--- config.mk ---
export PLATFORM = ihp-sg13g2
export DESIGN_NAME = axi4lite_master_ctl
export DESIGN_NICKNAME = d
export VERILOG_FILES = /design/src/rtl/axi4lite_master_ctl.sv
export SDC_FILE = /design/constraint.sdc
export NUM_CORES = 1
export LEC_CHECK = 0
export BUFFER_PORTS_ARGS = -buffer_cell sg13g2_buf_1
export CAP_MARGIN = 20
export CORE_UTILIZATION = 32
export DETAILED_ROUTE_END_ITERATION = 8
export SYNTH_ARGS = -nofsm -noshare
export SYNTH_HDL_FRONTEND = slang
export SYNTH_SLANG_ARGS = --single-unit
--- constraint.sdc ---
create_clock -name m_axi_aclk -period 1.5 [get_ports m_axi_aclk]
set_input_delay 0 -clock m_axi_aclk [delete_from_list [all_inputs] [get_ports m_axi_aclk]]
set_output_delay 0 -clock m_axi_aclk [all_outputs]
set_load 0.01 [all_outputs]
--- src/rtl/axi4lite_master_ctl.sv ---
// Single-outstanding AXI4-Lite master: turns one user write or read command into
// a complete AXI4-Lite transaction, reporting response code, completion and timeout.
module axi4lite_master_ctl #(
    parameter int ADDR_WIDTH     = 4,
    parameter int DATA_WIDTH     = 32,
    parameter int TIMEOUT_CYCLES = 255,
    parameter int CNT_WIDTH      = 8
) (
    input  logic                      m_axi_aclk,
    input  logic                      m_axi_aresetn,
    output logic [ADDR_WIDTH-1:0]     m_axi_awaddr,
    output logic                      m_axi_awvalid,
    input  logic                      m_axi_awready,
    output logic [DATA_WIDTH-1:0]     m_axi_wdata,
    output logic [DATA_WIDTH/8-1:0]   m_axi_wstrb,
    output logic                      m_axi_wvalid,
    input  logic                      m_axi_wready,
    input  logic [1:0]                m_axi_bresp,
    input  logic                      m_axi_bvalid,
    output logic                      m_axi_bready,
    output logic [ADDR_WIDTH-1:0]     m_axi_araddr,
    output logic                      m_axi_arvalid,
    input  logic                      m_axi_arready,
    input  logic [DATA_WIDTH-1:0]     m_axi_rdata,
    input  logic [1:0]                m_axi_rresp,
    input  logic                      m_axi_rvalid,
    output logic                      m_axi_rready,
    input  logic                      start_write,
    input  logic [ADDR_WIDTH-1:0]     write_addr,
    input  logic [DATA_WIDTH-1:0]     write_data,
    input  logic [DATA_WIDTH/8-1:0]   write_strb,
    input  logic                      start_read,
    input  logic [ADDR_WIDTH-1:0]     read_addr,
    output logic [DATA_WIDTH-1:0]     read_data,
    output logic                      busy,
    output logic                      done,
    output logic [1:0]                resp,
    output logic                      timeout
);

    typedef enum logic [2:0] {IDLE, WR_REQ, WR_RESP, RD_REQ, RD_DATA} state_t;

    localparam logic [CNT_WIDTH-1:0] CNT_LAST = CNT_WIDTH'(TIMEOUT_CYCLES - 1);

    state_t               state;
    logic [CNT_WIDTH-1:0] cnt;
    logic                 aw_hs, w_hs, b_hs, ar_hs, r_hs, any_hs, expire;

    assign aw_hs  = m_axi_awvalid && m_axi_awready;
    assign w_hs   = m_axi_wvalid && m_axi_wready;
    assign b_hs   = m_axi_bvalid && m_axi_bready;
    assign ar_hs  = m_axi_arvalid && m_axi_arready;
    assign r_hs   = m_axi_rvalid && m_axi_rready;
    assign any_hs = aw_hs || w_hs || b_hs || ar_hs || r_hs;
    // Abort fires on the cycle the counter would reach TIMEOUT_CYCLES idle cycles.
    assign expire = (TIMEOUT_CYCLES != 0) && (state != IDLE) && !any_hs && (cnt == CNT_LAST);

    always_ff @(posedge m_axi_aclk or negedge m_axi_aresetn) begin
        if (!m_axi_aresetn) begin
            cnt <= '0;
        end else if (state == IDLE || any_hs) begin
            cnt <= '0;
        end else if (cnt != '1) begin
            cnt <= cnt + 1'b1;
        end
    end

    always_ff @(posedge m_axi_aclk or negedge m_axi_aresetn) begin
        if (!m_axi_aresetn) begin
            state         <= IDLE;
            m_axi_awaddr  <= '0;
            m_axi_awvalid <= 1'b0;
            m_axi_wdata   <= '0;
            m_axi_wstrb   <= '0;
            m_axi_wvalid  <= 1'b0;
            m_axi_bready  <= 1'b0;
            m_axi_araddr  <= '0;
            m_axi_arvalid <= 1'b0;
            m_axi_rready  <= 1'b0;
            read_data     <= '0;
            busy          <= 1'b0;
            done          <= 1'b0;
            resp          <= 2'b00;
            timeout       <= 1'b0;
        end else begin
            done <= 1'b0;
            case (state)
                IDLE: begin
                    busy <= 1'b0;
                    if (start_write) begin
                        m_axi_awaddr  <= write_addr;
                        m_axi_wdata   <= write_data;
                        m_axi_wstrb   <= write_strb;
                        m_axi_awvalid <= 1'b1;
                        m_axi_wvalid  <= 1'b1;
                        busy          <= 1'b1;
                        state         <= WR_REQ;
                    end else if (start_read) begin
                        m_axi_araddr  <= read_addr;
                        m_axi_arvalid <= 1'b1;
                        busy          <= 1'b1;
                        state         <= RD_REQ;
                    end
                end
                WR_REQ: begin
                    if (aw_hs) m_axi_awvalid <= 1'b0;
                    if (w_hs)  m_axi_wvalid  <= 1'b0;
                    // A channel whose valid is already low has finished its handshake.
                    if ((!m_axi_awvalid || m_axi_awready) && (!m_axi_wvalid || m_axi_wready)) begin
                        m_axi_bready <= 1'b1;
                        state        <= WR_RESP;
                    end
                end
                WR_RESP: begin
                    if (b_hs) begin
                        m_axi_bready <= 1'b0;
                        resp         <= m_axi_bresp;
                        timeout      <= 1'b0;
                        done         <= 1'b1;
                        state        <= IDLE;
                    end
                end
                RD_REQ: begin
                    if (ar_hs) begin
                        m_axi_arvalid <= 1'b0;
                        m_axi_rready  <= 1'b1;
                        state         <= RD_DATA;
                    end
                end
                RD_DATA: begin
                    if (r_hs) begin
                        m_axi_rready <= 1'b0;
                        read_data    <= m_axi_rdata;
                        resp         <= m_axi_rresp;
                        timeout      <= 1'b0;
                        done         <= 1'b1;
                        state        <= IDLE;
                    end
                end
                default: state <= IDLE;
            endcase
            // Hung slave: drop every valid/ready without waiting for the handshake.
            if (expire) begin
                m_axi_awvalid <= 1'b0;
                m_axi_wvalid  <= 1'b0;
                m_axi_bready  <= 1'b0;
                m_axi_arvalid <= 1'b0;
                m_axi_rready  <= 1'b0;
                resp          <= 2'b10;
                timeout       <= 1'b1;
                done          <= 1'b1;
                state         <= IDLE;
            end
        end
    end

endmodule
--- ihp-sg13g2_excerpts/config.mk ---
# Excerpt of ihp-sg13g2/config.mk
# A value set with ?= is a default, which the design's own settings replace.
export DONT_USE_CELLS += \
sg13g2_lgcp_1 \
sg13g2_sighold \
sg13g2_slgcp_1 \
sg13g2_dfrbp_2
export IO_PLACER_V ?= Metal2
export IO_PLACER_H ?= Metal3
export MIN_ROUTING_LAYER    ?= Metal2
export MAX_ROUTING_LAYER    ?= Metal5
--- ihp-sg13g2_excerpts/tech.lef ---
# Excerpt of ihp-sg13g2/lef/sg13g2_tech.lef
LAYER Metal1
  TYPE ROUTING ;
  DIRECTION HORIZONTAL ;
  PITCH 0.42 ;
  WIDTH 0.16 ;
END Metal1
LAYER Metal2
  TYPE ROUTING ;
  DIRECTION VERTICAL ;
  PITCH 0.48 ;
  WIDTH 0.20 ;
END Metal2
LAYER Metal3
  TYPE ROUTING ;
  DIRECTION HORIZONTAL ;
  PITCH 0.42 ;
  WIDTH 0.20 ;
END Metal3
LAYER Metal4
  TYPE ROUTING ;
  DIRECTION VERTICAL ;
  PITCH 0.48 ;
  WIDTH 0.20 ;
END Metal4
LAYER Metal5
  TYPE ROUTING ;
  DIRECTION HORIZONTAL ;
  PITCH 0.42 ;
  WIDTH 0.20 ;
END Metal5
# Excerpt of ihp-sg13g2/lef/sg13g2_stdcell.lef
SITE CoreSite
  CLASS CORE ;
  SIZE 0.48 BY 3.78 ;
END CoreSite
--- ihp-sg13g2_excerpts/setRC.tcl ---
# Excerpt of ihp-sg13g2/setRC.tcl
# Resistance in kohm and capacitance in pF, per um of wire. Final timing uses extracted values instead.
set_layer_rc -layer Metal2 -resistance 2.53519E-03 -capacitance 1.69121E-04
set_layer_rc -layer Metal3 -resistance 1.54329E-03 -capacitance 1.82832E-04
set_layer_rc -layer Metal4 -resistance 6.31424E-04 -capacitance 1.66454E-04
set_layer_rc -layer Metal5 -resistance 6.84051E-04 -capacitance 8.57431E-05
set_wire_rc -signal -resistance 2.07259E-03 -capacitance 1.73072E-04
set_wire_rc -clock -resistance 2.48603E-03 -capacitance 1.44812E-04
--- ihp-sg13g2_excerpts/cells.lib ---
/* An excerpt, not the whole library; the values are those that the flow read. It holds, for a
   selection of cell families, the type with the most instances after synthesis of run 1. It also
   covers part of the worst setup path after layout of run 1. Some of that path's arcs have their
   delay table, in full. Where several tables fit an arc's edges, the slowest sets its delay; tables
   that set no delay on this path are left out. Further tables are examples, with their first few
   index points only. Everything else is left out. */
/* ihp-sg13g2/lib/sg13g2_stdcell_typ_1p20V_25C.lib */
library (sg13g2_stdcell_typ_1p20V_25C) {
  delay_model : table_lookup;
  capacitive_load_unit (1,pf);
  leakage_power_unit : "1pW";
  time_unit : "1ns";
  voltage_unit : "1V";
  nom_temperature : 25;
  nom_voltage : 1.2;
  operating_conditions (sg13g2_stdcell_typ_1p20V_25C) {
    process : 1;
    temperature : 25;
    voltage : 1.2;
  }
  lu_table_template (TIMING_DELAY_7x7ds1) {
    variable_1 : input_net_transition;
    variable_2 : total_output_net_capacitance;
  }
  power_lut_template (passive_POWER_7x1ds1) {
    variable_1 : input_transition_time;
  }
  cell (sg13g2_a21oi_1) {
    area : 9.072;
    cell_leakage_power : 114.477;
    pin (Y) {
      direction : "output";
      function : "!((A1*A2)+B1)";
      max_capacitance : 0.3;
    }
    pin (A1) {
      direction : "input";
      capacitance : 0.00301392;
    }
    pin (A2) {
      direction : "input";
      capacitance : 0.00304949;
    }
    pin (B1) {
      direction : "input";
      capacitance : 0.00287829;
    }
  }
  cell (sg13g2_buf_1) {
    area : 7.2576;
    pin (X) {
      direction : "output";
      function : "A";
      max_capacitance : 0.3;
      timing () {
        related_pin : "A";
        timing_sense : positive_unate;
        timing_type : combinational;
        cell_fall (TIMING_DELAY_7x7ds1) {
          index_1 ("0.0186, 0.0966, 0.174, 0.3294, 0.6408, 1.263, 2.5074");
          index_2 ("0.001, 0.0234, 0.039, 0.0648, 0.108, 0.18, 0.3");
          values ( \
            "0.0526983, 0.107891, 0.142774, 0.200168, 0.296146, 0.455843, 0.722237", \
            "0.0854813, 0.142136, 0.177085, 0.234525, 0.330515, 0.491617, 0.756459", \
            "0.105421, 0.163464, 0.198522, 0.256115, 0.352066, 0.511884, 0.778005", \
            "0.132725, 0.194589, 0.229552, 0.287209, 0.383192, 0.54323, 0.809102", \
            "0.16867, 0.237272, 0.27227, 0.32979, 0.425438, 0.585066, 0.851331", \
            "0.212305, 0.292907, 0.329177, 0.387075, 0.482603, 0.641712, 0.908017", \
            "0.262584, 0.362418, 0.402889, 0.463657, 0.559591, 0.719389, 0.985341" \
          );
        }
      }
    }
    pin (A) {
      direction : "input";
      capacitance : 0.00226339;
    }
  }
  cell (sg13g2_dfrbpq_1) {
    area : 48.9888;
    cell_leakage_power : 510.516;
    pin (Q) {
      direction : "output";
      function : "IQ";
      max_capacitance : 0.3;
    }
    pin (CLK) {
      direction : "input";
      capacitance : 0.00276968;
      internal_power () {
        rise_power (passive_POWER_7x1ds1) {
          index_1 ("0.0186, 0.0966, 0.174");
          values ( \
            "0.0110468, 0.0106605, 0.0106869" \
          );
        }
      }
    }
    pin (D) {
      direction : "input";
      capacitance : 0.00141962;
    }
    pin (RESET_B) {
      direction : "input";
      capacitance : 0.00508666;
    }
    ff (IQ,IQN) {
      clear : "RESET_B'";
      clocked_on : "CLK";
      next_state : "D";
    }
  }
  cell (sg13g2_mux2_1) {
    area : 18.144;
    cell_leakage_power : 246.339;
    pin (X) {
      direction : "output";
      function : "(!S*A0)+(S*A1)";
      max_capacitance : 0.3;
      timing () {
        related_pin : "S";
        timing_sense : negative_unate;
        timing_type : combinational;
        when : "(A0 * !A1)";
        cell_rise (TIMING_DELAY_7x7ds1) {
          index_1 ("0.0186, 0.0966, 0.174, 0.3294, 0.6408, 1.263, 2.5074");
          index_2 ("0.001, 0.0234, 0.039, 0.0648, 0.108, 0.18, 0.3");
          values ( \
            "0.115562, 0.184804, 0.228487, 0.300162, 0.420002, 0.619189, 0.950864", \
            "0.148863, 0.218209, 0.261906, 0.333675, 0.453421, 0.652689, 0.984593", \
            "0.169573, 0.238893, 0.282511, 0.354227, 0.473924, 0.673092, 1.00505", \
            "0.198968, 0.268352, 0.312032, 0.383808, 0.503451, 0.702602, 1.03451", \
            "0.239616, 0.309238, 0.352924, 0.424786, 0.544443, 0.743686, 1.07545", \
            "0.291374, 0.361519, 0.405289, 0.477068, 0.596893, 0.796155, 1.12786", \
            "0.354329, 0.426147, 0.46997, 0.541779, 0.661602, 0.861093, 1.19323" \
          );
        }
      }
    }
    pin (A0) {
      direction : "input";
      capacitance : 0.00278055;
    }
    pin (A1) {
      direction : "input";
      capacitance : 0.00288461;
    }
    pin (S) {
      direction : "input";
      capacitance : 0.00505031;
    }
  }
  cell (sg13g2_nand2_2) {
    area : 10.8864;
    pin (Y) {
      direction : "output";
      function : "!(A*B)";
      max_capacitance : 0.6;
      timing () {
        related_pin : "B";
        timing_sense : negative_unate;
        timing_type : combinational;
        cell_fall (TIMING_DELAY_7x7ds1) {
          index_1 ("0.0186, 0.0966, 0.174, 0.3294, 0.6408, 1.263, 2.5074");
          index_2 ("0.001, 0.0468, 0.078, 0.1296, 0.216, 0.36, 0.6");
          values ( \
            "0.0335398, 0.133185, 0.199677, 0.309473, 0.493418, 0.799786, 1.31017", \
            "0.0573555, 0.170153, 0.237361, 0.347459, 0.53152, 0.838136, 1.34871", \
            "0.0707263, 0.201703, 0.271956, 0.383336, 0.567648, 0.874229, 1.38559", \
            "0.0874377, 0.253501, 0.332187, 0.450887, 0.638709, 0.946017, 1.45676", \
            "0.109149, 0.33448, 0.431088, 0.567201, 0.771483, 1.08904, 1.60204", \
            "0.141235, 0.454795, 0.580609, 0.752435, 0.993675, 1.34648, 1.8855", \
            "0.190172, 0.620193, 0.797667, 1.02807, 1.33693, 1.76615, 2.37824" \
          );
        }
      }
    }
    pin (A) {
      direction : "input";
      capacitance : 0.00559162;
    }
    pin (B) {
      direction : "input";
      capacitance : 0.00571313;
    }
  }
  cell (sg13g2_nor2_1) {
    area : 7.2576;
    cell_leakage_power : 82.9235;
    pin (Y) {
      direction : "output";
      function : "!(A+B)";
      max_capacitance : 0.3;
    }
    pin (A) {
      direction : "input";
      capacitance : 0.00304068;
    }
    pin (B) {
      direction : "input";
      capacitance : 0.00291906;
    }
  }
  cell (sg13g2_o21ai_1) {
    area : 9.072;
    cell_leakage_power : 126.64;
    pin (Y) {
      direction : "output";
      function : "!((A1+A2)*B1)";
      max_capacitance : 0.3;
    }
    pin (A1) {
      direction : "input";
      capacitance : 0.00337155;
    }
    pin (A2) {
      direction : "input";
      capacitance : 0.0033406;
    }
    pin (B1) {
      direction : "input";
      capacitance : 0.00320963;
    }
  }
}
Yosys cells after proc, flatten, opt, wreduce, memory -nomap -nowiden
Index checks and enable logic that the tools add are counted.
W data, S select, Z words.
{ "totals": {"regBits": 97, "in_bits": 89, "output_inout_bits": 86} }
{ "classes": {"addsub": 1, "n_eq_ne": 16, "muxes": 42, "bitwise_logic": 1, "reduce_logical": 36} }
{ "ops": {"columns": ["operator", "count"], "rows": [
  ["$ne A3 B3 Y1 const B", 9],
  ["$mux W1", 21],
  ["$mux W3", 7],
  ["$reduce_and A3 Y1", 6],
  ["$reduce_bool A3 Y1", 6],
  ["$mux W8", 2],
  ["$pmux W3 S5", 1],
  ["$pmux W1 S2", 7],
  ["$add A8 B1 Y8 const B", 1],
  ["$eq A8 B8 Y1 const B", 1],
  ["$logic_and A1 B1 Y1", 8],
  ["$ne A8 B8 Y1 const B", 1],
  ["$logic_or A1 B1 Y1", 7],
  ["$eq A3 B2 Y1 const B", 2],
  ["$mux W2", 3],
  ["$reduce_and A5 Y1", 1],
  ["$ne A4 B4 Y1 const B", 1],
  ["$pmux W2 S2", 1],
  ["$reduce_and A2 Y1", 2],
  ["$reduce_and A4 Y1", 1],
  ["$eq A3 B1 Y1 const B", 1],
  ["$eq A3 B3 Y1 const B", 1],
  ["$logic_not A1 Y1", 3],
  ["$logic_not A3 Y1", 1],
  ["other kinds (2)", 2]
]} }

Depth between registers and ports, before layout
Gate-level depths: netlist of run 1.
{ "logic_depth": {"ltp_word": 10, "mapped_depth": 6} }

Worst setup path before layout of run 1
OpenSTA, ideal clock, no wires.
{ "synth_timing": {"path_kind": "register to register", "from": "register state[2]", "to": "register read_data[10]", "setup_ns": 0.118, "arrival_time_ns": 0.899, "required_time_ns": 1.382, "slack_ns": 0.483, "stages_incl_launch_ff": 7, "synth_period_minus_slack_ns": 1.017, "path_cell_list": "dfrbpq_1 > nor2b_2 > and2_2 > buf_8 > nand2_2 > buf_8 > mux2_1"} }
{ "synth_between": {"elab_chain_cells": 2} }
{ "synth_lines": {"columns": ["item", "line", "source"], "rows": [
  ["start, declared", "45", "state_t state;"],
  ["start signal, assigned", "70", "state <= IDLE;"],
  ["start signal, assigned", "97", "state <= WR_REQ;"],
  ["start signal, assigned", "102", "state <= RD_REQ;"],
  ["$eq A3 B3 Y1", "87", "case (state)"],
  ["$reduce_and A2 Y1 (no line)", null, null],
  ["end signal, assigned", "133", "read_data <= m_axi_rdata;"],
  ["end, declared", "34", "output logic [DATA_WIDTH-1:0] read_data,"]
]} }
Every way passes these cells.
A chain may end at the register's enable or synchronous reset.

Worst setup path after layout of run 1
{ "layout_timing": {"from": "register state[0]", "to": "register m_axi_wdata[8]"} }
{ "layout_between": {"elab_chain_cells": 2} }
{ "layout_lines": {"columns": ["item", "line", "source"], "rows": [
  ["$logic_not A3 Y1", "87", null],
  ["$reduce_and A2 Y1 (no line)", null, null],
  ["end signal, assigned", "92", "m_axi_wdata <= write_data;"],
  ["end, declared", "14", "output logic [DATA_WIDTH-1:0] m_axi_wdata,"]
]} }
Every way passes these cells.

Use of the excerpt's cells after synthesis of run 1
{ "synth_cells_by_type": {"columns": ["cell", "count", "total_area_um2"], "rows": [
  ["dfrbpq_1", 97, 4751.9],
  ["mux2_1", 75, 1360.8],
  ["a21oi_1", 12, 108.9],
  ["o21ai_1", 10, 90.7],
  ["nor2_1", 9, 65.3],
  ["nand2_2", 4, 43.5],
  ["types not in the excerpt (20)", 68, 767.5],
  ["total", 275, 7188.6]
]} }

Slew, load and delay along the final worst setup path of run 1
With extracted wires. A load is pins plus wire; the timer also models wire resistance, so a delay can differ from the table's value at that load.
{ "layout_path_start": {"path_kind": "register to register", "launch_clk_at_ns": 0.2901} }
{ "layout_path_arcs": {"columns": ["cell", "pins", "edge_in_out", "wire_delay_in_ns", "input_slew_ns", "fanout", "load_pF", "arc_delay_ns", "out_arrival_ns"], "rows": [
  ["dfrbpq_1", "CLK -> Q", "rise -> fall", 0.0000, 0.0290, 8, 0.0336, 0.2367, 0.5268],
  ["nor3_2", "B -> Y", "fall -> rise", 0.0001, 0.1083, 5, 0.0278, 0.2146, 0.7415],
  ["nand2_2", "B -> Y", "rise -> fall", 0.0005, 0.2061, 2, 0.0054, 0.0875, 0.8294],
  ["buf_1", "A -> X", "fall -> fall", 0.0000, 0.0492, 8, 0.0403, 0.1583, 0.9878],
  ["buf_1", "A -> X", "fall -> fall", 0.0017, 0.1300, 8, 0.0517, 0.2141, 1.2035],
  ["mux2_1", "S -> X", "fall -> rise", 0.0005, 0.1647, 1, 0.0045, 0.1779, 1.3819]
]} }
{ "layout_capture": {"arrival_time_ns": 1.3819, "required_time_ns": 1.6724, "slack_ns": 0.2905} }

==> results.tsv, run 1 <==
stage	metric	value	unit
sta	fin. max-slew vios	0	
place	number of buffer cells added on primary ports	174	
sta	final setup fails	0	
sta	final period demand of the worst path	1.209	ns
drt	DRT antenna net count	0	
clock_tree	cts repair resizes	0	
setup_path	Slowest-stage cell, CP	dfrbpq_1	
setup_path	max incr delay on CP	0.24	ns
flow_run	max cap viols	0	
sta	FMAX	0.8268	GHz
clock_tree	H-Tree Depth	4	
outcome	status	finished, violations left	
setup_path	Worst EP required	1.67	ns
drt	total routed wirelength	16490	um
drt	Via Count	3083	
sta	Setup Skew	0.006646	ns
synth	Seq/Total Area, Yosys	0.6610	
global_route	global-route wire length before repair	25450	um
floorplan	Starting Density	0.3267	
floorplan	I/O pin count	175	
synth	warnings from Yosys	1	
place	post-DP HPWL	12420	um
global_route	vias in the first global route	3470	
layout	Design Area, Final	0.01072	mm^2
synth	Mapped Area	0.007189	mm^2
setup_path	Buf/Inv on CP	2	
power	PD cells	947.5	mW/mm^2
synth	syn nets	364	
global_route	initial antenna violation count	0	
synth	Unique masters post-synth	26	
synth	Yosys reg bits	97	
setup_path	critical path cell sequence	nor3_2 > nand2_2 > buf_1 > buf_1 > mux2_1	
worst_hold_path	HP Class	in2reg	
power	peak supply drop	0.006073	V
place	Post-DP Area	0.008604	mm^2
clock_tree	postcts setup bufs	0	
place	placer congestion estimate	0.5376	
clock_tree	worst-skew pair later-pin latency	0.29	ns
clock_tree	CTS buffer count	17	
setup_path	most used cell, CP	buf_1	
drt	first-pass detailed-route iteration total	4	
drt	vias per cell	5.252	
synth	Top FF cell, synth	dfrbpq_1	
drt	DRC viols	0	
setup_path	crit-path leading delay family	buffers and inverters	
sta	Hold Vio Cnt, Final	0	
sta	RSZ-0062 raised after global routing	false	
clock_tree	Sink Count	97	
floorplan	Core Area	0.02201	mm^2
synth	Syn Area/Cell	26.14	um^2
setup_path	CP Capture Type	register	
power	static leakage	800.2	nW
floorplan	Taps Inserted	0	
floorplan	Die H	184.9	um
floorplan	Die Wd	184.9	um
layout	area delta synth->final	49.19	%
sta	hold_ws	0.01831	ns
floorplan	Die ar.	0.03418	mm^2
setup_path	CP Max Fanout	8	
sta	Slew headroom	0.9012	
sta	Sum Neg Setup Slack	0	ns
layout	share of layout cells above drive strength 1	0.06133	
setup_path	Setup CP Type	reg2reg	
floorplan	row cnt	39	
outcome	failing checks	max-fanout violations	
sta	pins over their fanout limit	1	
clock_tree	CTS Buffer Depth	2	
layout	diode count	0	
clock_tree	clock tree from TritonCTS	built	
clock_tree	hold_buf cts	79	
clock_tree	Root Driver	buf_8	
global_route	pin count of the biggest net entering global routing	17	
sta	worst slew pin tran	0.2478	ns
drt	Routed wire per std cell	28.09	um
synth	Syn Inst Count	275	
setup_path	CP startpoint kind	register	
global_route	Overflow after GRT	0	
drt	Initial DRC Count	101	
layout	fin nets	663	
sta	final worst-path cycle share	0.8063	
global_route	Tot GR Track Use	0.06633	
layout	Final Util	0.4873	
setup_path	CP arrival	1.38	ns
clock_tree	Clock transition at path regs	0.03	ns
## synth_stat cells, types with 5 or more instances
| cell type | number | area [um^2] |
|---|---|---|
| dfrbpq_1 | 97 | 4752 |
| mux2_1 | 75 | 1361 |
| a21oi_1 | 12 | 108.9 |
| o21ai_1 | 10 | 90.72 |
| nor2_1 | 9 | 65.32 |
| inv_1 | 8 | 43.55 |
| nand2_1 | 7 | 50.80 |
| nor3_1 | 6 | 54.43 |
| buf_8 | 5 | 117.9 |
| nand2b_1 | 5 | 45.36 |
## cell type report
| type | count | area, um^2 |
|---|---|---|
| fillers | 1196 | 11280 |
| clock inverters | 15 | 81.65 |
| repair buffers | 289 | 2859 |
| flip-flops and latches | 97 | 4752 |
| clock buffers | 17 | 749.3 |
| multi-input cells | 161 | 2239 |
| inverters | 8 | 43.55 |
## worst paths after layout
| path | from | endpoint | slack [ns] | cells after the start |
|---|---|---|---|---|
| max | state[0]$_DFFE_PN0P_ | m_axi_wdata[8]$_DFFE_PN0P_ | 0.29 | 5 |
| min | m_axi_rresp[0] | resp[0]$_DFFE_PN0P_ | 0.02 | 4 |
| max in group asynchronous | m_axi_aresetn | m_axi_araddr[3]$_DFFE_PN0P_ | 1.01 | 3 |
| max reg2reg | state[0]$_DFFE_PN0P_ | m_axi_wdata[8]$_DFFE_PN0P_ | 0.29 | 5 |
| min reg2reg | cnt[4]$_DFFE_PN0P_ | cnt[4]$_DFFE_PN0P_ | 0.29 | 2 |
| min in group asynchronous | m_axi_aresetn | m_axi_wdata[20]$_DFFE_PN0P_ | 0.05 | 1 |
## state kept, by name, summed over array words and instances, names as in the netlist
| register | flops |
|---|---|
| m_axi_wdata | 32 |
| read_data | 32 |
| cnt | 8 |
| m_axi_araddr | 4 |
| m_axi_awaddr | 4 |
| m_axi_wstrb | 4 |
| state | 3 |
| resp | 2 |
| busy | 1 |
| done | 1 |
| m_axi_arvalid | 1 |
| m_axi_awvalid | 1 |
| m_axi_bready | 1 |
| m_axi_rready | 1 |
| m_axi_wvalid | 1 |
| timeout | 1 |
## layer usage
metal	wire, um	GRT usage
Metal5	0	0
Metal4	111	0
Metal2	9239	0.1700
Metal3	7139	0.1024
## power breakdown
group          switching (mW)  total (mW)  internal [mW]
registers               0.398        5.45           5.05
clock network           0.791        2.42           1.62
logic                    1.06        2.30           1.24
total                    2.25        10.2           7.92
## worst min-delay path: cells and delay by family
kind / cells / cell delay (ns)
compound gates: 1 / 0.05
simple gates: 1 / 0.04
buf+inv: 1 / 0.05
mux: 1 / 0.13
## placed cells by master, fill, tap and decap left out
| master | n |
|---|---|
| and3_1 | 2 |
| nand3_1 | 4 |
| nor2_1 | 9 |
| dlygate4sd3_1 | 79 |
| and2_1 | 3 |
| mux2_1 | 75 |
| nand2_2 | 4 |
| dfrbpq_1 | 97 |
| nand2_1 | 7 |
| buf_8 | 3 |
| nand2b_1 | 5 |
| a21oi_1 | 12 |
| buf_16 | 16 |
| buf_1 | 204 |
| xnor2_1 | 1 |
| and2_2 | 1 |
| nor2b_2 | 2 |
| mux2_2 | 4 |
| inv_1 | 23 |
| buf_4 | 1 |
| nor2b_1 | 4 |
| nor3_1 | 6 |
| buf_2 | 3 |
| nor3_2 | 2 |
| and4_1 | 1 |
| a221oi_1 | 4 |
| o21ai_1 | 10 |
| xor2_1 | 2 |
| a22oi_1 | 1 |
| or2_1 | 2 |
## per-stage QoR
| stage | std cells | total power, mW | setup slack, ns |
|---|---|---|---|
| detailed placement | 476 | 7.676 | 0.2919 |
| global route | 587 | 10.64 | 0.1793 |
| finish | 587 | 10.16 | 0.2905 |
| global placement | 476 | 7.623 | 0.3262 |
| CTS | 587 | 10.26 | 0.2612 |
| floorplan | 275 | 6.666 | 0.4827 |
## cell families (layout without fill, tap and decap cells)
kind of cell / after synthesis / count (layout) / share of synthesized area
mux: 79 / 79 / 0.2004
flops: 97 / 97 / 0.6610
xor+xnor: 3 / 3 / 0.006058
compound gates: 27 / 27 / 0.03735
simple gates: 52 / 52 / 0.06764
buf+inv: 17 / 329 / 0.02751
No activity file was read; power rests on OpenSTA's default activity.
==> run 2: changes to the inputs <==
Clock period 1.5 ns to 1.1 ns, I/O delays scaled along.
==> results.tsv, run 2 (synthesized netlist as in run 1, its figures left out) <==
stage	metric	value	unit
drt	DR WL Metal4	213	um
sta	FMAX	0.9823	GHz
worst_hold_path	hold path depth	4	
setup_path	r2r setup slk	0.08	ns
power	clock power share	0.236	
layout	fin cells	597	
layout	diode count	0	
sta	Hold Vio Cnt, Final	0	
clock_tree	H-Tree Depth	4	
worst_hold_path	HP Class	in2reg	
setup_path	CP Launch Point	state[2]$_DFFE_PN0P_	
outcome	failing checks	max-fanout violations	
power	sw frac	0.2221	
sta	worst slew pin tran	0.2653	ns
setup_path	max incr delay on CP	0.19	ns
layout	commonest cells after routing, fill and taps aside	buf_1, dfrbpq_1, dlygate4sd3_1	
drt	WL Metal2	10220	um
setup_path	Slowest-stage cell, CP	dfrbpq_1	
place	placed insts	479	
sta	final period demand of the worst path	1.018	ns
drt	DRC viols	0	
setup_path	crit-path leading delay family	simple AND/OR/NAND/NOR gates	
layout	Multi-input gate area	0.002239	mm^2
global_route	initial antenna violation count	0	
power	sequential power share	0.531	
setup_path	R2R depth	6	
layout	FILL cells	1195	
drt	DRT antenna net count	0	
layout	fin nets	673	
setup_path	CP Max Fanout	5	
place	placer congestion estimate	0.5429	
global_route	Overflow after GRT	0	
sta	final setup fails	0	
drt	total routed wirelength	17410	um
drt	Metal3 WL post-DR	6972	um
clock_tree	CTS buffer count	17	
flow_run	max cap viols	0	
clock_tree	worst-skew pair later-pin latency	0.30	ns
clock_tree	clock tree from TritonCTS	built	
power	PD cells	1278	mW/mm^2
clock_tree	CTS Buffer Depth	2	
global_route	vias in the first global route	3464	
outcome	status	finished, violations left	
worst_hold_path	hold path start	m_axi_wready	
place	post-DP HPWL	12380	um
layout	commonest non-fill, non-tap cell in the layout	buf_1	
setup_path	Worst EP required	1.26	ns
drt	Initial DRC Count	169	
floorplan	Starting Density	0.3267	
floorplan	row cnt	39	
sta	final worst-path cycle share	0.9255	
place	number of buffer cells added on primary ports	174	
power	switching power total	3.109	mW
setup_path	reg2reg start	state[2]$_DFFE_PN0P_	
floorplan	Die H	184.9	um
drt	vias per cell	5.323	
setup_path	Buf/Inv on CP	2	
layout	biggest regs	m_axi_wdata (32), read_data (32), cnt (8)	
layout	Design Area, Final	0.01095	mm^2
power	Int Pwr	10.89	mW
power	total power	13.99	mW
setup_path	CP startpoint kind	register	
power	peak supply drop	0.01112	V
floorplan	I/O pin count	175	
setup_path	CP Capture Type	register	
global_route	global-route wire length before repair	26040	um
layout	area delta synth->final	52.27	%
power	static leakage	787.0	nW
power	Gate power share	0.234	
sta	RSZ-0062 raised after global routing	true	
sta	fin. max-slew vios	0	
setup_path	critical path cell sequence	buf_2 > nor2b_1 > and2_1 > a221oi_1 > buf_1 > a221oi_1	
setup_path	CP arrival	1.18	ns
global_route	pin count of the biggest net entering global routing	17	
place	Post-DP Area	0.008696	mm^2
sta	pins over their fanout limit	1	
floorplan	Die Wd	184.9	um
sta	Slew headroom	0.8942	
layout	share of layout cells above drive strength 1	0.09045	
clock_tree	Root Driver	buf_8	
setup_path	most used cell, CP	a221oi_1	
floorplan	Core Area	0.02201	mm^2
drt	Routed wire per std cell	29.16	um
drt	Via Count	3178	
clock_tree	Clock transition at path regs	0.03	ns
layout	Storage cell area	0.004754	mm^2
setup_path	Setup CP Type	reg2reg	
floorplan	Taps Inserted	0	
clock_tree	Sink Count	97	
global_route	Tot GR Track Use	0.06916	
floorplan	Die ar.	0.03418	mm^2
drt	first-pass detailed-route iteration total	4	
setup_path	critical path depth	6	
sta	Setup Skew	0.007401	ns
run 2: changes by cell type in the layout (fill, tap and decap cells not counted), moves of 4 or more:
| cell | change |
|---|---|
| buf_4 | +4 |
| buf_8 | +4 |
| buf_1 | -10 |
| dlygate4sd3_1 | +4 |
| buf_2 | +8 |
run 2: worst register-to-register path, stage by stage, from the launching register on:
cell	delay, ns
dfrbpq_1	0.19
buf_2	0.10
nor2b_1	0.13
and2_1	0.14
a221oi_1	0.10
buf_1	0.10
a221oi_1	0.12
run 2: routing by layer:
layer,up-vias,GRT usage,part of all wire
Metal1,1680,-,-
Metal2,1469,0.1880,0.59
Metal3,29,0.09847,0.40
Metal4,0,0,0.012
Metal5,-,0,0
run 2: final cells by class:
cell class,instances,share of cell area
Clock buffer,17,0.06846
Clock inverter,15,0.007459
Inverter,8,0.004144
Multi-Input combinational cell,161,0.2045
Sequential cell,97,0.4343
Timing Repair Buffer,299,0.2811
run 2: stage by stage:
stage / hold slack, ns / utilization / setup TNS [ns] / setup slack [ns]
final: 0.02232 / 0.4974 / 0 / 0.08198
after global routing: 0.02520 / 0.4974 / -0.001639 / -0.001639
after CTS: 0.004590 / 0.4938 / 0 / 0.02317
after detailed placement: 0.1907 / 0.3952 / 0 / 0.03895
after global placement: 0.1886 / 0.3952 / 0 / 0.06588
after floorplan: 0.09701 / - / 0 / 0.08268
run 2: repair_timing:
action,4_1_cts,5_1_grt
hold endpoints to repair,82,2
setup buffers,0,3
hold buffers,82,1
endpoints found under the setup margin,0,74
resized for setup,0,8
run 2: worst paths after layout:
| kind | to |
|---|---|
| setup / recovery | state[1]$_DFFE_PN0P_ |
| hold / removal | m_axi_wvalid$_DFFE_PN0P_ |
| setup reg to reg | state[1]$_DFFE_PN0P_ |
| hold reg to reg | busy$_DFFE_PN0P_ |
| max in group asynchronous | read_data[21]$_DFFE_PN0P_ |
| min in group asynchronous | m_axi_wdata[17]$_DFFE_PN0P_ |
run 2: power by group through the flow:
stage                     Combinational (mW)  Sequential, mW  Clock (mW)
after floorplan                         1.42            7.67           0
after global placement                  3.01            7.42           0
after detailed placement                3.05            7.46           0
after CTS                               3.23            7.42        3.36
after global routing                    3.55            7.56        3.50
final                                   3.27            7.43        3.30
==> run 3: changes to the inputs <==
Settings changed: ABC_AREA set to 1.
==> results.tsv, run 3 <==
stage	metric	value	unit
outcome	status	finished, violations left	
outcome	failing checks	max-fanout violations, negative setup slack	
synth	main area contributors after synthesis	dfrbpq_1, mux2_1, nand2_1	
power	total power	14.29	mW
global_route	vias in the first global route	3722	
setup_path	Setup CP Type	reg2reg	
place	placer congestion estimate	0.5058	
clock_tree	CTS buffer count	17	
power	peak supply drop	0.02266	V
synth	Seq/Total Area, Yosys	0.6556	
layout	share of layout cells above drive strength 1	0.1463	
floorplan	Taps Inserted	0	
clock_tree	H-Tree Depth	4	
synth	Unique masters post-synth	26	
layout	diode count	0	
synth	post-synth top area cell	dfrbpq_1	
clock_tree	Sink Count	97	
sta	worst slew pin tran	0.2767	ns
sta	final period demand of the worst path	1.148	ns
sta	Slew headroom	0.8896	
floorplan	Starting Density	0.3273	
layout	commonest cells after routing, fill and taps aside	buf_1, dfrbpq_1, dlygate4sd3_1	
sta	pins over their fanout limit	1	
floorplan	I/O pin count	175	
sta	Setup Skew	0.005864	ns
synth	Syn Inst Count	305	
synth	post-synth top area share	0.6556	
clock_tree	Root Driver	buf_8	
place	post-DP HPWL	13070	um
drt	DRT antenna net count	0	
sta	FMAX	0.8711	GHz
global_route	Tot GR Track Use	0.07193	
synth	warnings from Yosys	1	
global_route	initial antenna violation count	0	
layout	area delta synth->final	58.97	%
synth	Top FF cell, synth	dfrbpq_1	
floorplan	Die H	185.5	um
worst_hold_path	HP Class	in2async	
synth	Syn Area/Cell	23.77	um^2
drt	DRC viols	0	
layout	fin nets	746	
drt	Routed wire per std cell	27.72	um
sta	RSZ-0062 raised after global routing	true	
sta	final setup fails	9	
drt	WL Metal2	10830	um
place	pre-CTS setup slack	-0.09049	ns
synth	top-count cell post-synth	dfrbpq_1	
clock_tree	Clock transition at path regs	0.03	ns
place	placed insts	543	
setup_path	CP Capture Type	register	
setup_path	CP startpoint kind	register	
synth	Mapped Area	0.007249	mm^2
layout	biggest regs	m_axi_wdata (32), read_data (32), cnt (8)	
layout	commonest non-fill, non-tap cell in the layout	buf_1	
sta	final worst slack	-0.04797	ns
setup_path	CP arrival	1.32	ns
flow_run	max cap viols	0	
place	number of buffer cells added on primary ports	174	
drt	Via Count	3455	
floorplan	Die Wd	185.5	um
power	PD cells	1240	mW/mm^2
drt	first-pass detailed-route iteration total	4	
power	static leakage	764.9	nW
global_route	Overflow after GRT	0	
floorplan	row cnt	39	
synth	synth cell count leaders	dfrbpq_1, mux2_1, nand2_1	
clock_tree	CTS Buffer Depth	2	
setup_path	R2R depth	12	
drt	total routed wirelength	18580	um
floorplan	Die ar.	0.03441	mm^2
drt	vias per cell	5.157	
sta	fin. max-slew vios	0	
sta	Hold Vio Cnt, Final	0	
clock_tree	worst-skew pair later-pin latency	0.29	ns
clock_tree	clock tree from TritonCTS	built	
synth	Yosys reg bits	97	
synth	syn nets	394	
setup_path	Worst EP required	1.27	ns
floorplan	Core Area	0.02215	mm^2
layout	fin cells	670	
global_route	pin count of the biggest net entering global routing	17	
drt	Metal3 WL post-DR	7543	um
layout	Final Util	0.5203	
drt	DR WL Metal4	200	um
global_route	global-route wire length before repair	27550	um
drt	Initial DRC Count	140	
sta	final worst-path cycle share	1.044	
setup_path	CP Max Fanout	2	
[run 3: changes by cell type after synthesis, moves of 4 or more]
| cell | previous run | this run |
|---|---|---|
| nand2_1 | 7 | 25 |
| inv_1 | 8 | 24 |
| a21oi_1 | 12 | 4 |
| buf_1 | 0 | 5 |
| buf_8 | 5 | 0 |
| mux2_2 | 4 | 0 |
| nand3_1 | 4 | 8 |
[run 3: area by class of cell]
| type | instances | area (um^2) |
|---|---|---|
| clock buffer | 17 | 749.3 |
| sequential | 97 | 4770 |
| clock inverter | 15 | 81.65 |
| timing repair buffer | 342 | 3406 |
| inverter | 25 | 152.4 |
| multi-input combinational | 174 | 2364 |
| fill | 1183 | 10630 |
[run 3: critical path: stages, from the launching register on]
cell	delay (ns)
dfrbpq_2	0.19
nand2_2	0.05
inv_2	0.03
nand2_2	0.05
nor2_2	0.08
buf_1	0.09
inv_2	0.03
nor3_2	0.12
buf_1	0.09
buf_2	0.08
nor2_2	0.04
a22oi_1	0.09
o21ai_1	0.08
[run 3: final timing paths]
kind,start,endpoint,slack [ns]
min in group m_axi_aclk,m_axi_awready,m_axi_awvalid$_DFFE_PN0P_,0.04
max in group asynchronous,m_axi_aresetn,m_axi_wdata[9]$_DFFE_PN0P_,0.68
setup reg to reg,cnt[7]$_DFFE_PN0P_,m_axi_wvalid$_DFFE_PN0P_,-0.05
setup / recovery,cnt[7]$_DFFE_PN0P_,m_axi_wvalid$_DFFE_PN0P_,-0.05
hold / removal,m_axi_aresetn,resp[0]$_DFFE_PN0P_,0.01
hold reg to reg,resp[0]$_DFFE_PN0P_,resp[0]$_DFFE_PN0P_,0.30
[run 3: timing repair]
item | 4_1_cts | 5_1_grt
setup endpoints to repair | 14 | 76
pin swaps | 8 | 9
hold endpoints to repair | 80 | 0
setup buffers | 5 | 8
resized for setup | 17 | 20
hold buffers | 82 | 0
[run 3: per-stage QoR]
stage	area [um^2]	setup TNS (ns)	hold WS, ns
finish	11520	-0.2573	0.01099
global route	11520	-1.311	0.003084
CTS	11400	-0.2801	0.001223
detailed placement	9143	-0.4375	0.1924
floorplan	7292	-0.05562	0.09701
global placement	9143	-0.2375	0.1889
[run 3: routing by layer]
layer,vias up,part of all wire,track usage
Metal1,1836,-,-
Metal3,35,0.41,0.1054
Metal5,-,0,0
Metal4,0,0.011,0
Metal2,1584,0.58,0.1913
[run 3: kinds of logic (layout without fill, tap and decap cells)]
kind of cell,count (synthesis),count (layout),synth area share
XOR/XNOR,5,5,0.01001
multiplexers,76,76,0.1902
AO/OA/AOI/OAI,24,24,0.03302
flip-flops,97,97,0.6556
buffers and inverters,34,399,0.02904
AND/OR/NAND/NOR,69,69,0.08210
[run 3: power breakdown]
group          total, mW  switching [mW]  internal, mW
Combinational       3.65            1.72          1.94
Sequential          7.32           0.459          6.86
Clock               3.32            1.10          2.22
Total               14.3            3.28          11.0
